<file path="src/rtl/pipe_mux_n_pkg.sv">
// Shared defaults and helpers for the N-way pipelined selector family.
package pipe_mux_n_pkg;

  localparam int DEF_W = 32;
  localparam int DEF_N = 3;

  // Number of bits needed to encode v distinct values (minimum 1).
  function automatic int clog2_int(input int v);
    int r;
    r = 1;
    for (int i = 1; i < 31; i++) begin
      if ((1 << i) < v) r = i + 1;
    end
    return r;
  endfunction

endpackage

</file>
<file path="src/rtl/pipe_mux_n_if.sv">
// Handshake bundle between the upstream stage, the selector and downstream.
interface pipe_mux_n_if
  import pipe_mux_n_pkg::*;
#(
  parameter int W    = DEF_W,
  parameter int N    = DEF_N,
  parameter int SELW = clog2_int(N)
);
  logic [N*W-1:0]  in_bus;
  logic [SELW-1:0] sel;
  logic            in_valid;
  logic            in_ready;
  logic [W-1:0]    out_data;
  logic            out_oor;
  logic            out_valid;
  logic            out_ready;

  // Environment side: drives the inputs and consumes the result.
  modport master (
    output in_bus, sel, in_valid, out_ready,
    input  in_ready, out_data, out_oor, out_valid
  );

  // Selector side.
  modport slave (
    input  in_bus, sel, in_valid, out_ready,
    output in_ready, out_data, out_oor, out_valid
  );
endinterface

</file>
<file path="src/rtl/pipe_mux_n_skid_buf.sv">
// Generic 2-entry valid/ready buffer. M drives the outputs, S catches the
// word accepted while M is stalled. in_ready is a flop so a downstream stall
// never reaches the upstream side combinationally.
module pipe_mux_n_skid_buf #(
  parameter int DW = 33
) (
  input  logic          clk,
  input  logic          rst_n,
  input  logic          clear,
  input  logic [DW-1:0] in_data,
  input  logic          in_valid,
  output logic          in_ready,
  output logic [DW-1:0] out_data,
  output logic          out_valid,
  input  logic          out_ready
);

  logic [DW-1:0] m_data, s_data;
  logic          m_valid, s_valid, in_ready_q;
  logic          accept, emit, load_m;

  assign accept = in_valid & in_ready_q;
  assign emit   = m_valid & out_ready;
  assign load_m = !m_valid | emit;

  // Storage update: clear wins, then refill M (from S first), else park in S.
  always_ff @(posedge clk or negedge rst_n) begin
    if (!rst_n) begin
      m_data     <= '0;
      s_data     <= '0;
      m_valid    <= 1'b0;
      s_valid    <= 1'b0;
      in_ready_q <= 1'b0;
    end else if (clear) begin
      m_valid    <= 1'b0;
      s_valid    <= 1'b0;
      in_ready_q <= 1'b1;
    end else if (load_m) begin
      if (s_valid) begin
        m_valid <= 1'b1;
        m_data  <= s_data;
        s_valid <= 1'b0;
      end else begin
        m_valid <= accept;
        if (accept) m_data <= in_data;
      end
      in_ready_q <= 1'b1;
    end else if (accept) begin
      s_valid    <= 1'b1;
      s_data     <= in_data;
      in_ready_q <= 1'b0;
    end else begin
      in_ready_q <= !s_valid;
    end
  end

  assign in_ready  = in_ready_q;
  assign out_data  = m_data;
  assign out_valid = m_valid;

endmodule

</file>
<file path="src/rtl/pipe_mux_n.sv">
// N-way, W-bit selector with a registered, skid-buffered output stage.
// An out-of-range select yields an all-zero word tagged with out_oor.
module pipe_mux_n
  import pipe_mux_n_pkg::*;
#(
  parameter int W    = DEF_W,
  parameter int N    = DEF_N,
  parameter int SELW = clog2_int(N)
) (
  input  logic           clk,
  input  logic           rst_n,
  input  logic           flush,
  pipe_mux_n_if.slave    bus
);

  logic [W-1:0] sel_word;
  logic         sel_oor;
  logic [W:0]   buf_out;

  // Combinational select; default covers every sel >= N.
  always_comb begin
    sel_word = '0;
    sel_oor  = 1'b1;
    for (int k = 0; k < N; k++) begin
      if (bus.sel == SELW'(k)) begin
        sel_word = bus.in_bus[k*W +: W];
        sel_oor  = 1'b0;
      end
    end
  end

  // A word offered during flush must never enter storage.
  pipe_mux_n_skid_buf #(.DW(W + 1)) u_skid (
    .clk       (clk),
    .rst_n     (rst_n),
    .clear     (flush),
    .in_data   ({sel_oor, sel_word}),
    .in_valid  (bus.in_valid & !flush),
    .in_ready  (bus.in_ready),
    .out_data  (buf_out),
    .out_valid (bus.out_valid),
    .out_ready (bus.out_ready)
  );

  assign bus.out_oor  = buf_out[W];
  assign bus.out_data = buf_out[W-1:0];

endmodule

</file>
<file path="src/flat_wrapper.sv">
// flat-port wrapper written by rule: the top's interface ports become plain ports
module pipe_mux_n_flat import pipe_mux_n_pkg::*;
#(
  parameter int W    = DEF_W,
  parameter int N    = DEF_N,
  parameter int SELW = clog2_int(N)
)
  (clk, rst_n, flush, bus_in_bus, bus_sel, bus_in_valid, bus_out_ready, bus_in_ready, bus_out_data, bus_out_oor, bus_out_valid);
  pipe_mux_n_if #(.W(W), .N(N), .SELW(SELW)) bus_i ();
  input  logic clk;
  input  logic rst_n;
  input  logic flush;
  input wire logic [$bits(bus_i.in_bus)-1:0] bus_in_bus;
  input wire logic [$bits(bus_i.sel)-1:0] bus_sel;
  input wire logic [$bits(bus_i.in_valid)-1:0] bus_in_valid;
  input wire logic [$bits(bus_i.out_ready)-1:0] bus_out_ready;
  output wire logic [$bits(bus_i.in_ready)-1:0] bus_in_ready;
  output wire logic [$bits(bus_i.out_data)-1:0] bus_out_data;
  output wire logic [$bits(bus_i.out_oor)-1:0] bus_out_oor;
  output wire logic [$bits(bus_i.out_valid)-1:0] bus_out_valid;
  assign bus_i.in_bus = bus_in_bus;
  assign bus_i.sel = bus_sel;
  assign bus_i.in_valid = bus_in_valid;
  assign bus_i.out_ready = bus_out_ready;
  assign bus_in_ready = bus_i.in_ready;
  assign bus_out_data = bus_i.out_data;
  assign bus_out_oor = bus_i.out_oor;
  assign bus_out_valid = bus_i.out_valid;
  pipe_mux_n #(.W(W), .N(N), .SELW(SELW)) u_core (.clk(clk), .rst_n(rst_n), .flush(flush), .bus(bus_i));
endmodule
</file>
<file path="config.mk">
export PLATFORM = ihp-sg13g2
export DESIGN_NAME = pipe_mux_n_flat
export DESIGN_NICKNAME = d
export VERILOG_FILES = /design/src/rtl/pipe_mux_n_pkg.sv /design/src/rtl/pipe_mux_n_if.sv /design/src/rtl/pipe_mux_n_skid_buf.sv /design/src/rtl/pipe_mux_n.sv /design/src/flat_wrapper.sv
export SDC_FILE = /design/constraint.sdc
export NUM_CORES = 1
export LEC_CHECK = 0
export BUFFER_PORTS_ARGS = -buffer_cell sg13g2_buf_2
export CAP_MARGIN = 40
export CORE_MARGIN = 20
export CORE_UTILIZATION = 45
export DETAILED_ROUTE_END_ITERATION = 10
export PLACE_DENSITY = 0.73
export SETUP_SLACK_MARGIN = 0.2
export SYNTH_ARGS = -nofsm -noshare
export SYNTH_HDL_FRONTEND = slang
export SYNTH_SLANG_ARGS = --single-unit
</file>
<file path="constraint.sdc">
create_clock -name clk -period 1.5 [get_ports clk]
set_input_delay 0.3 -clock clk [delete_from_list [all_inputs] [get_ports clk]]
set_output_delay 0.3 -clock clk [all_outputs]
set_load 0.005 [all_outputs]
</file>
### After elaboration in Yosys (flattened, before gate mapping)

Cells that the tools add are included.

| operators by class | value |
|---|---|
| equal/unequal tests | 2 |
| multiplexer cells | 17 |
| bitwise operators | 6 |
| reduce and logical (&&, ||, !) cells | 9 |

Operators by type and width:

| kind | number |
|---|---|
| 32-bit 2-to-1 mux | 3 |
| 33-bit 2-to-1 mux | 2 |
| 1-bit 2-to-1 mux | 12 |
| 3-bit AND reduction | 2 |
| 2-bit nonzero test | 2 |
| 1-bit bitwise AND | 3 |
| 1-bit logical NOT | 3 |
| 3-bit nonzero test | 1 |
| 2-bit by 1-bit == test with 1-bit output (second input constant) | 1 |
| 2-bit == test (second input constant) | 1 |
| 2-bit logical NOT | 1 |
| 1-bit inverter | 2 |
| 1-bit OR | 1 |

| word-level totals | value |
|---|---|
| flip-flop bits (word level) | 69 |
| input port bits | 103 |

### Longest topological paths before layout

Gate-level depths: netlist of the first run.

| depth | value |
|---|---|
| word-level depth | 6 |
| gate-level depth with buffers | 6 |
| gate-level depth less buffers | 4 |

### Hierarchy

Synthesis of the first run repeated with hierarchy kept, for this count alone.

| second synthesis, totals | value |
|---|---|
| cell total of the unflattened synthesis | 296 |
| area, all modules | 7,165.1 µm² |

Modules (own cells, without submodules):

| module | times used | cells an instance | area each (µm²) | sequential area each (µm²) |
|---|---|---|---|---|
| pipe_mux_n_skid_buf | 1 | 187 | 5,465.0 | 3,380.2 |
| pipe_mux_n | 1 | 109 | 1,700.1 | 0.0 |

### Worst setup path before layout of the first run

Ideal clock, no wire load.

| timing path | value |
|---|---|
| path kind | input port to flip-flop |
| from | input bus_in_valid |
| to | register u_core.u_skid.m_data[11] (netlist: u_core.u_skid.out_data[11]) |
| setup time | 122 ps |
| arrival | 886 ps |
| setup slack | 492 ps |
| stages | 4 |
| path buffers | 1 |
| path through | a21oi_2 -> nor3_2 -> buf_8 -> mux2_1 |

| on the way | value |
|---|---|
| word-level cells in the longest chain between the ends | 4 |

RTL lines:

| what | RTL line | source |
|---|---|---|
| start, declared | flat_wrapper.sv:15 | `input wire logic [$bits(bus_i.in_valid)-1:0] bus_in_valid;` |
| 1-bit bitwise AND | pipe_mux_n.sv:38 | `.in_valid (bus.in_valid & !flush),` |
| 1-bit bitwise AND | pipe_mux_n_skid_buf.sv:22 | `assign accept = in_valid & in_ready_q;` |
| 2-bit nonzero test (no line) | -- |  |
| 3-bit AND reduction (no line) | -- |  |
| end signal, assigned | pipe_mux_n_skid_buf.sv:41 | `m_data <= s_data;` |
| end signal, assigned | pipe_mux_n_skid_buf.sv:45 | `if (accept) m_data <= in_data;` |
| end, declared | pipe_mux_n_skid_buf.sv:18 | `logic [DW-1:0] m_data, s_data;` |

Every way passes these cells.
A chain may end at the register's enable or synchronous reset.

### Worst setup path in the final report of the first run

| timing path | value |
|---|---|
| from | register u_core.u_skid.in_ready_q (netlist: u_core.u_skid.in_ready) |
| to | register u_core.u_skid.m_data[24] (netlist: u_core.u_skid.out_data[24]) |

| on the way | value |
|---|---|
| word-level cells in the longest chain between the ends | 3 |

RTL lines:

| what | RTL line | source |
|---|---|---|
| start, declared | pipe_mux_n_skid_buf.sv:19 | `logic m_valid, s_valid, in_ready_q;` |
| start signal, assigned | pipe_mux_n_skid_buf.sv:53 | `in_ready_q <= !s_valid;` |
| 1-bit bitwise AND | pipe_mux_n_skid_buf.sv:22 |  |
| 2-bit nonzero test (no line) | -- |  |
| 3-bit AND reduction (no line) | -- |  |

Every way passes these cells.

==> flow_metrics.env, run 1 <==
export IMPL_status="finished with violations"
export IMPL_violations="max-fanout violations"
export IMPL_layout_min_cycle_time_ps=1120
export IMPL_ant_nets=0
export IMPL_routed_wl_mm=15.1
export IMPL_synth_distinct_cells=21
export IMPL_finalSetupViolations=0
export IMPL_yosysMostFrequentCell="dfrbpq_1"
export IMPL_routedWlPerCell_um=27.9
export IMPL_gp_congestion=0.547
export IMPL_drt_iter0_drc=186
export IMPL_netlist_top_cells_count="dfrbpq_1 (69), a21oi_1 (60), mux2_1 (59)"
export IMPL_clkSlewWorstSetupHoldPaths_ps=30
export IMPL_worst_pin_slew_ps=245
export IMPL_grt_antenna_before_repair=0
export IMPL_fin_crit_sh=0.745
export IMPL_dieArea_um2=26300
export IMPL_p_sw_frac=0.185
export IMPL_postSynthAreaPerCell_um2=19.4
export IMPL_nets=636
export IMPL_drv_fanout=1
export IMPL_overflow=0
export IMPL_tritoncts="done"
export IMPL_drc=0
export IMPL_setup_slack_ps=383
export IMPL_cts_resized=0
export IMPL_arrival_ps=1330
export IMPL_slew_headroom=0.902
export IMPL_start_util=0.471
export IMPL_h_tree_depth=4
export IMPL_synth_compound_area_frac=0.153
export IMPL_cp_end_kind="flop"
export IMPL_detailed_place_hpwl_mm=12.5
export IMPL_p_switching_mw=0.966
export IMPL_syn_nets=449
export IMPL_io_buffers=137
export IMPL_via_per_inst=5.77
export IMPL_pin_count=138
export IMPL_ys_seq_area_frac=0.504
export IMPL_crit_family="buffers and inverters"
export IMPL_numCtsBuffers=17
export IMPL_leakagePower_nw=423
export IMPL_worstHoldPathType="in2reg"
export IMPL_num_vias=3128
export IMPL_synth_flop_cell="dfrbpq_1"
export IMPL_yosys_area_top_type_share=0.504
export IMPL_cp_num_buf_inv=2
export IMPL_cpMaxStageDelayCell="buf_1"
export IMPL_tap_cells=0
export IMPL_power_frac_seq=0.604
export IMPL_internal_power_mw=4.26
export IMPL_ys_ff_latch=69
export IMPL_clockBufferDepth=2
export IMPL_synth_comb_area_leader="multiplexers"
export IMPL_hold_viol=0
export IMPL_finalCoreUtilization=0.585
export IMPL_pre_cts_ws_ps=145
export IMPL_yosys_warnings=1
export IMPL_cts_setup_buffers=0
export IMPL_syn_area_um2=6700
export IMPL_insertion_delay_ps=330
export IMPL_drtPass1Iterations=4
export IMPL_fp_coreArea_um2=14200
export IMPL_worstSetupPathType="reg2reg"
export IMPL_clock_sinks=69
export IMPL_grt_pass1_vias=3315
export IMPL_required_ps=1720
export IMPL_cts_root_buffer="buf_4"
export IMPL_powerDensity_nw_per_um2=628
export IMPL_synth_area_top_cells="dfrbpq_1 (50%), mux2_1 (16%), a21oi_1 (8.1%), nor2_1 (6.3%), a22oi_1 (5.2%)"
export IMPL_drv_cap=0
export IMPL_synth_mux_area_frac=0.160
export IMPL_maxSlewViolCount=0
export IMPL_crit_chain="a21oi_2 > nor3_2 > buf_8 > buf_1 > mux2_1"
export IMPL_die_y_um=162
export IMPL_grt_first_pass_wirelength_mm=22.8
export IMPL_path_max_fanout=8
export IMPL_track_usage=0.0789
export IMPL_rows=31
export IMPL_finalSetupTns_ps=0
export IMPL_diodes=0
export IMPL_grt_max_degree=17
export IMPL_final_layout_size_suffix_gt1_frac=0.312
export IMPL_yosys_area_share_simple=0.0950
export IMPL_syn_to_final_growth_pct=24.1
export IMPL_rsz0062_at_grt="no"
export IMPL_synth_area_leader_cell="dfrbpq_1"
export IMPL_fp_dieW_um=162
export IMPL_power_frac_clock=0.256
export IMPL_power_frac_comb=0.140
export IMPL_synthCells=346
export IMPL_synthXorXnorAreaFrac=0
export IMPL_final_setup_skew_ps=2.54
export IMPL_cts_hold_buffers=0
export IMPL_fmax_mhz=895
export IMPL_slowest_delay_ps=220
export IMPL_cp_start_kind="flop"
export IMPL_vdd_drop_max_v=0.00625
==> area by class of cell <==
class / instances / area [µm²]
Inverter: 3 / 16.3
Fill cell: 781 / 5910
Sequential cell: 69 / 3380
Clock inverter: 11 / 59.9
Timing Repair Buffer: 196 / 1740
Clock buffer: 17 / 392
Multi-Input combinational cell: 246 / 2730
==> cells by family after synthesis <==
| kind of cell | Yosys count |
|---|---|
| AOI/OAI and AO/OA | 106 |
| buffers and inverters | 31 |
| DFF | 69 |
| muxes | 59 |
| and+or+nand+nor | 81 |
==> registers in the layout (all words and copies together), names as in the netlist <==
signal and cells:
u_core.u_skid.in_ready 1, u_core.u_skid.out_data 33, u_core.u_skid.out_valid 1, u_core.u_skid.s_data 33, u_core.u_skid.s_valid 1
==> power by group through the flow <==
| stage | sequential (mW) | clock [mW] | combinational, mW |
|---|---|---|---|
| global placement | 3.17 | 0 | 0.717 |
| detailed placement | 3.18 | 0 | 0.743 |
| CTS | 3.16 | 1.36 | 0.744 |
| finish | 3.16 | 1.34 | 0.730 |
| floorplan | 3.15 | 0 | 0.412 |
| global route | 3.19 | 1.44 | 0.817 |
==> cells in the final DEF, fill, tap and decap left out <==
| cell | instances |
|---|---|
| inv_1 | 14 |
| or3_1 | 1 |
| mux2_1 | 59 |
| a21oi_2 | 1 |
| buf_2 | 144 |
| buf_1 | 48 |
| nand2_1 | 8 |
| buf_8 | 19 |
| nor2_1 | 58 |
| and2_1 | 8 |
| a21oi_1 | 60 |
| nor2b_2 | 1 |
| nand2b_1 | 1 |
| a22oi_1 | 32 |
| nor2b_1 | 1 |
| o21ai_1 | 13 |
| dfrbpq_1 | 69 |
| buf_4 | 2 |
| nor3_2 | 2 |
| nor3_1 | 1 |
==> layer usage <==
metal   global-route usage  share of wire  up-vias  wire length, µm
Metal4                   0          0.014        0              210
Metal2               0.220           0.60     1425             9010
Metal5                   0              0        -                0
Metal3               0.109           0.39       28             5900
Metal1                   -              -     1675                -
==> per-stage QoR <==
step	cells	power [mW]	cell area [µm²]	hold slack [ps]
2_1_floorplan	346	3.56	6700	270
3_3_place_gp	514	3.88	7870	272
3_5_place_dp	514	3.92	7870	278
4_1_cts	542	5.26	8320	118
5_1_grt	542	5.44	8320	117
6_report	542	5.22	8320	130
==> worst paths after layout <==
kind                                                     endpoint  cells after the start                                   from  slack, ps
max reg2reg                u_core.u_skid.out_data[24]$_DFFE_PN0P_                      5       u_core.u_skid.in_ready$_DFF_PN0_        380
max                        u_core.u_skid.out_data[24]$_DFFE_PN0P_                      5       u_core.u_skid.in_ready$_DFF_PN0_        380
max in group asynchronous  u_core.u_skid.out_data[21]$_DFFE_PN0P_                      3                                  rst_n        820
min                           u_core.u_skid.out_valid$_DFFE_PN0P_                      2                                  flush        130
min in group asynchronous  u_core.u_skid.out_data[12]$_DFFE_PN0P_                      1                                  rst_n        240
min reg2reg                 u_core.u_skid.out_data[4]$_DFFE_PN0P_                      2  u_core.u_skid.out_data[4]$_DFFE_PN0P_        290
No activity file was read; power rests on OpenSTA's default activity.
==> inputs of run 2 (changes only) <==
==> constraint.sdc (replaced) <==
create_clock -name clk -period 1.15 [get_ports clk]
set_input_delay 0.23 -clock clk [delete_from_list [all_inputs] [get_ports clk]]
set_output_delay 0.23 -clock clk [all_outputs]
set_load 0.005 [all_outputs]
==> flow_metrics.env, run 2 (same netlist as run 1, synthesis figures left out) <==
export IMPL_status="finished with violations"
export IMPL_violations="max-fanout violations"
export IMPL_num_vias=3296
export IMPL_drv_cap=0
export IMPL_worst_pin_slew_ps=212
export IMPL_slew_headroom=0.915
export IMPL_fin_crit_sh=0.790
export IMPL_routedWlPerCell_um=27.1
export IMPL_clock_sinks=69
export IMPL_grt_antenna_before_repair=0
export IMPL_vdd_drop_max_v=0.00884
export IMPL_drt_iter0_drc=150
export IMPL_n_fill_cell=717
export IMPL_clkSlewWorstSetupHoldPaths_ps=30
export IMPL_dieArea_um2=26300
export IMPL_detailed_place_hpwl_mm=12.7
export IMPL_final_layout_size_suffix_gt1_frac=0.351
export IMPL_required_ps=1360
export IMPL_h_tree_depth=4
export IMPL_rows=31
export IMPL_cp_end_kind="flop"
export IMPL_drv_fanout=1
export IMPL_grt_first_pass_wirelength_mm=23.4
export IMPL_gp_congestion=0.547
export IMPL_fp_coreArea_um2=14200
export IMPL_rsz0062_at_grt="yes"
export IMPL_worstSetupPathType="reg2reg"
export IMPL_dp_cells=540
export IMPL_tap_cells=0
export IMPL_numCtsBuffers=17
export IMPL_fmax_mhz=1100
export IMPL_wl_metal3_mm=5.93
export IMPL_tritoncts="done"
export IMPL_diodes=0
export IMPL_layout_min_cycle_time_ps=909
export IMPL_hold_viol=0
export IMPL_worstHoldPathType="in2reg"
export IMPL_seq_area_um2=3390
export IMPL_fp_dieW_um=162
export IMPL_stdcell_count=573
export IMPL_path_max_fanout=7
export IMPL_io_buffers=137
export IMPL_leakagePower_nw=405
export IMPL_clockBufferDepth=2
export IMPL_finalSetupViolations=0
export IMPL_track_usage=0.0804
export IMPL_layout_common_cells="buf_2 (149), dfrbpq_1 (66), a21oi_1 (60)"
export IMPL_arrival_ps=1120
export IMPL_cts_root_buffer="buf_4"
export IMPL_routed_wl_mm=15.6
export IMPL_insertion_delay_ps=330
export IMPL_syn_to_final_growth_pct=32.9
export IMPL_powerDensity_nw_per_um2=775
export IMPL_ant_nets=0
export IMPL_final_common_cell="buf_2"
export IMPL_drc=0
export IMPL_drt_metal2_wl_mm=9.21
export IMPL_grt_max_degree=17
export IMPL_grt_pass1_vias=3434
export IMPL_final_setup_skew_ps=3.66
export IMPL_multi_input_area_um2=2730
export IMPL_cts_hold_buffers=0
export IMPL_start_util=0.471
export IMPL_drtPass1Iterations=4
export IMPL_via_per_inst=5.75
export IMPL_die_y_um=162
export IMPL_pre_cts_ws_ps=-53.9
export IMPL_overflow=0
export IMPL_finalCoreUtilization=0.626
export IMPL_nets=667
export IMPL_metal4WireLength_um=417
export IMPL_maxSlewViolCount=0
export IMPL_pin_count=138
export IMPL_cp_start_kind="flop"
export IMPL_setup_slack_ps=241
-- run 2: cell types whose count changed in the layout (fill, tap and decap cells not counted) --
cell	change
buf_1	+3
buf_16	+1
buf_2	+5
buf_4	+6
buf_8	+16
dfrbpq_1	-3
dfrbpq_2	+3
inv_1	-1
inv_2	+1
-- run 2: layout make-up --
| type | count | share of cell area |
|---|---|---|
| Sequential cell | 69 | 0.380 |
| Multi-Input combinational cell | 246 | 0.307 |
| Timing Repair Buffer | 227 | 0.260 |
| Clock buffer | 17 | 0.0440 |
| Clock inverter | 11 | 0.00672 |
| Inverter | 3 | 0.00204 |
-- run 2: critical path, stage by stage, from the launching register on --
cell and delay (ps):
dfrbpq_2 190, nand2b_1 90, nor3_2 110, buf_8 110, buf_8 80, buf_4 100
nor2_1 40, a21oi_1 70
-- run 2: worst paths after layout --
check | from | endpoint | slack (ps) | cells after the start
max | u_core.u_skid.out_valid$_DFFE_PN0P_ | u_core.u_skid.s_data[2]$_DFFE_PN0P_ | 240 | 7
min | flush | u_core.u_skid.out_valid$_DFFE_PN0P_ | 70 | 2
max reg2reg | u_core.u_skid.out_valid$_DFFE_PN0P_ | u_core.u_skid.s_data[2]$_DFFE_PN0P_ | 240 | 7
min reg2reg | u_core.u_skid.out_data[3]$_DFFE_PN0P_ | u_core.u_skid.out_data[3]$_DFFE_PN0P_ | 280 | 2
max in group asynchronous | rst_n | u_core.u_skid.out_data[19]$_DFFE_PN0P_ | 460 | 4
min in group asynchronous | rst_n | u_core.u_skid.s_data[2]$_DFFE_PN0P_ | 120 | 1
-- run 2: through the flow --
stage	hold WS [ps]	TNS (ps)	cell area, µm²	power [mW]
3_3_place_gp	271	-932	8210	5.12
4_1_cts	38.6	0	8800	6.93
3_5_place_dp	277	-809	8220	5.16
2_1_floorplan	270	0	6700	4.64
6_report	74.0	0	8910	6.90
5_1_grt	44.2	0	8910	7.17
-- run 2: repair_timing --
item                       CTS  global route
pin swaps                    2             2
gates resized for setup     20            13
setup endpoints to repair   57            61
gates cloned                 0             0
setup buffers                2             3
-- run 2: layer usage --
| layer | part of all wire | track usage | up-vias |
|---|---|---|---|
| Metal1 | - | - | 1735 |
| Metal2 | 0.59 | 0.222 | 1488 |
| Metal5 | 0 | 0 | - |
| Metal4 | 0.027 | 0.00122 | 0 |
| Metal3 | 0.38 | 0.112 | 73 |
-- run 2: report_power, final --
group	internal (mW)	switching, mW
Combinational	0.606	0.429
Clock	1.08	0.676
Sequential	3.94	0.177
==> inputs of run 3 (changes only) <==
==> constraint.sdc (replaced) <==
create_clock -name clk -period 0.9 [get_ports clk]
set_input_delay 0.18 -clock clk [delete_from_list [all_inputs] [get_ports clk]]
set_output_delay 0.18 -clock clk [all_outputs]
set_load 0.005 [all_outputs]
==> flow_metrics.env, run 3 (same netlist as run 1, synthesis figures left out) <==
export IMPL_drt_iter0_drc=229
export IMPL_cp_end_kind="flop"
export IMPL_path_max_fanout=7
export IMPL_overflow=0
export IMPL_track_usage=0.0877
export IMPL_slew_headroom=0.923
export IMPL_final_setup_skew_ps=4.02
export IMPL_tap_cells=0
export IMPL_status="finished with violations"
export IMPL_power_frac_seq=0.562
export IMPL_clockBufferDepth=2
export IMPL_grt_first_pass_wirelength_mm=25.7
export IMPL_final_common_cell="buf_2"
export IMPL_layout_min_cycle_time_ps=994
export IMPL_required_ps=1110
export IMPL_timing_hold_ws_ps=37.2
export IMPL_routedWlPerCell_um=27.5
export IMPL_diodes=0
export IMPL_p_sw_frac=0.202
export IMPL_h_tree_depth=4
export IMPL_numCtsBuffers=17
export IMPL_finalSetupTns_ps=-3790
export IMPL_routed_wl_mm=18.1
export IMPL_worstHoldPathType="in2reg"
export IMPL_detailed_place_hpwl_mm=12.7
export IMPL_fin_area_um2=10700
export IMPL_grt_max_degree=17
export IMPL_powerDensity_nw_per_um2=887
export IMPL_total_power_mw=9.53
export IMPL_drv_fanout=1
export IMPL_dp_cells=560
export IMPL_worstSetupPathType="reg2reg"
export IMPL_via_per_inst=5.61
export IMPL_drtPass1Iterations=4
export IMPL_nets=751
export IMPL_stdcell_count=657
export IMPL_rows=31
export IMPL_syn_to_final_growth_pct=60.3
export IMPL_io_buffers=137
export IMPL_dieArea_um2=26300
export IMPL_fp_coreArea_um2=14200
export IMPL_vdd_drop_max_v=0.0165
export IMPL_grt_antenna_before_repair=0
export IMPL_fp_dieW_um=162
export IMPL_drv_cap=0
export IMPL_hold_viol=0
export IMPL_n_fill_cell=584
export IMPL_fin_crit_sh=1.10
export IMPL_place_area_um2=8730
export IMPL_grt_pass1_vias=3735
export IMPL_setup_slack_ps=-94.3
export IMPL_maxSlewViolCount=0
export IMPL_pin_count=138
export IMPL_cts_root_buffer="buf_4"
export IMPL_clkSlewWorstSetupHoldPaths_ps=30
export IMPL_gp_congestion=0.582
export IMPL_insertion_delay_ps=340
export IMPL_leakagePower_nw=340
export IMPL_worst_pin_slew_ps=194
export IMPL_tritoncts="done"
export IMPL_violations="max-fanout violations, negative setup slack"
export IMPL_fmax_mhz=1010
export IMPL_p_switching_mw=1.93
export IMPL_start_util=0.471
export IMPL_power_frac_comb=0.199
export IMPL_layout_common_cells="buf_2 (154), buf_1 (97), mux2_1 (59)"
export IMPL_rsz0062_at_grt="yes"
export IMPL_final_layout_size_suffix_gt1_frac=0.476
export IMPL_internal_power_mw=7.60
export IMPL_arrival_ps=1210
export IMPL_finalSetupViolations=68
export IMPL_clock_sinks=69
export IMPL_num_vias=3686
export IMPL_ant_nets=0
export IMPL_die_y_um=162
export IMPL_power_frac_clock=0.239
export IMPL_drc=0
export IMPL_cp_start_kind="flop"
## run 3: cell types whose count changed in the layout (fill, tap and decap cells not counted), moves of 17 or more
| cell | previous run | this run |
|---|---|---|
| a21oi_2 | 1 | 27 |
| buf_16 | 1 | 18 |
| buf_1 | 51 | 97 |
| a21oi_1 | 60 | 34 |
| nor2_2 | 0 | 33 |
| nor2_1 | 58 | 25 |
| buf_8 | 35 | 52 |
## run 3: what timing repair did
item                       CTS  global route
hold buffers                 1             0
setup buffers               44            24
gates resized for setup     79            54
hold endpoints to repair     1             0
gates cloned                 0             0
setup endpoints to repair  101           104
pin swaps                    6             6
## run 3: path summary, 6_finish.rpt
| path | endpoint | startpoint | depth (start not counted) | slack [ps] |
|---|---|---|---|---|
| worst min-delay path | u_core.u_skid.s_valid$_DFFE_PN0P_ | flush | 2 | 40 |
| worst min register to register | u_core.u_skid.s_data[18]$_DFFE_PN0P_ | u_core.u_skid.s_data[18]$_DFFE_PN0P_ | 2 | 300 |
| worst max register to register | u_core.u_skid.s_data[1]$_DFFE_PN0P_ | u_core.u_skid.out_valid$_DFFE_PN0P_ | 8 | -90 |
| min in group asynchronous | u_core.u_skid.out_data[2]$_DFFE_PN0P_ | rst_n | 2 | 160 |
| worst max-delay path | u_core.u_skid.s_data[1]$_DFFE_PN0P_ | u_core.u_skid.out_valid$_DFFE_PN0P_ | 8 | -90 |
| max in group asynchronous | u_core.u_skid.out_data[28]$_DFFE_PN0P_ | rst_n | 3 | 550 |
## run 3: critical path, cell delays in order, from the launching register on
cell and delay [ps]:
dfrbpq_2 200, nand2b_1 80, buf_2 90, nor3_2 100
buf_8 140, buf_1 90, buf_8 80, nor2_2 30
a21oi_2 60
## run 3: power groups by stage
stage,Sequential [mW],Clock [mW],Combinational [mW]
CTS,5.30,2.29,1.67
finish,5.36,2.27,1.90
floorplan,5.27,0,0.750
global route,5.40,2.45,2.06
detailed placement,5.33,0,1.42
global placement,5.31,0,1.36
## run 3: per-layer routing
metal   GRT usage  share of wire  wire, µm  up-vias
Metal5          0         0.0024        44        -
Metal2      0.246           0.60     10800     1664
Metal3      0.118           0.36      6550      109
Metal1          -              -         -     1909
Metal4    0.00174          0.036       657        4
## run 3: through the flow
step / setup slack (ps) / utilization
after floorplan: -8.10 / -
after global placement: -203 / 0.612
after detailed placement: -244 / 0.613
after CTS: -40.8 / 0.716
after global routing: -141 / 0.755
final: -94.3 / 0.755
## run 3: cell type report
class	instances	area (µm²)	area share
Clock inverter	11	59.9	0.00557
Inverter	3	18.1	0.00169
Clock buffer	17	392	0.0365
Sequential cell	69	3410	0.317
Timing Repair Buffer	311	3860	0.359
Multi-Input combinational cell	246	3010	0.280
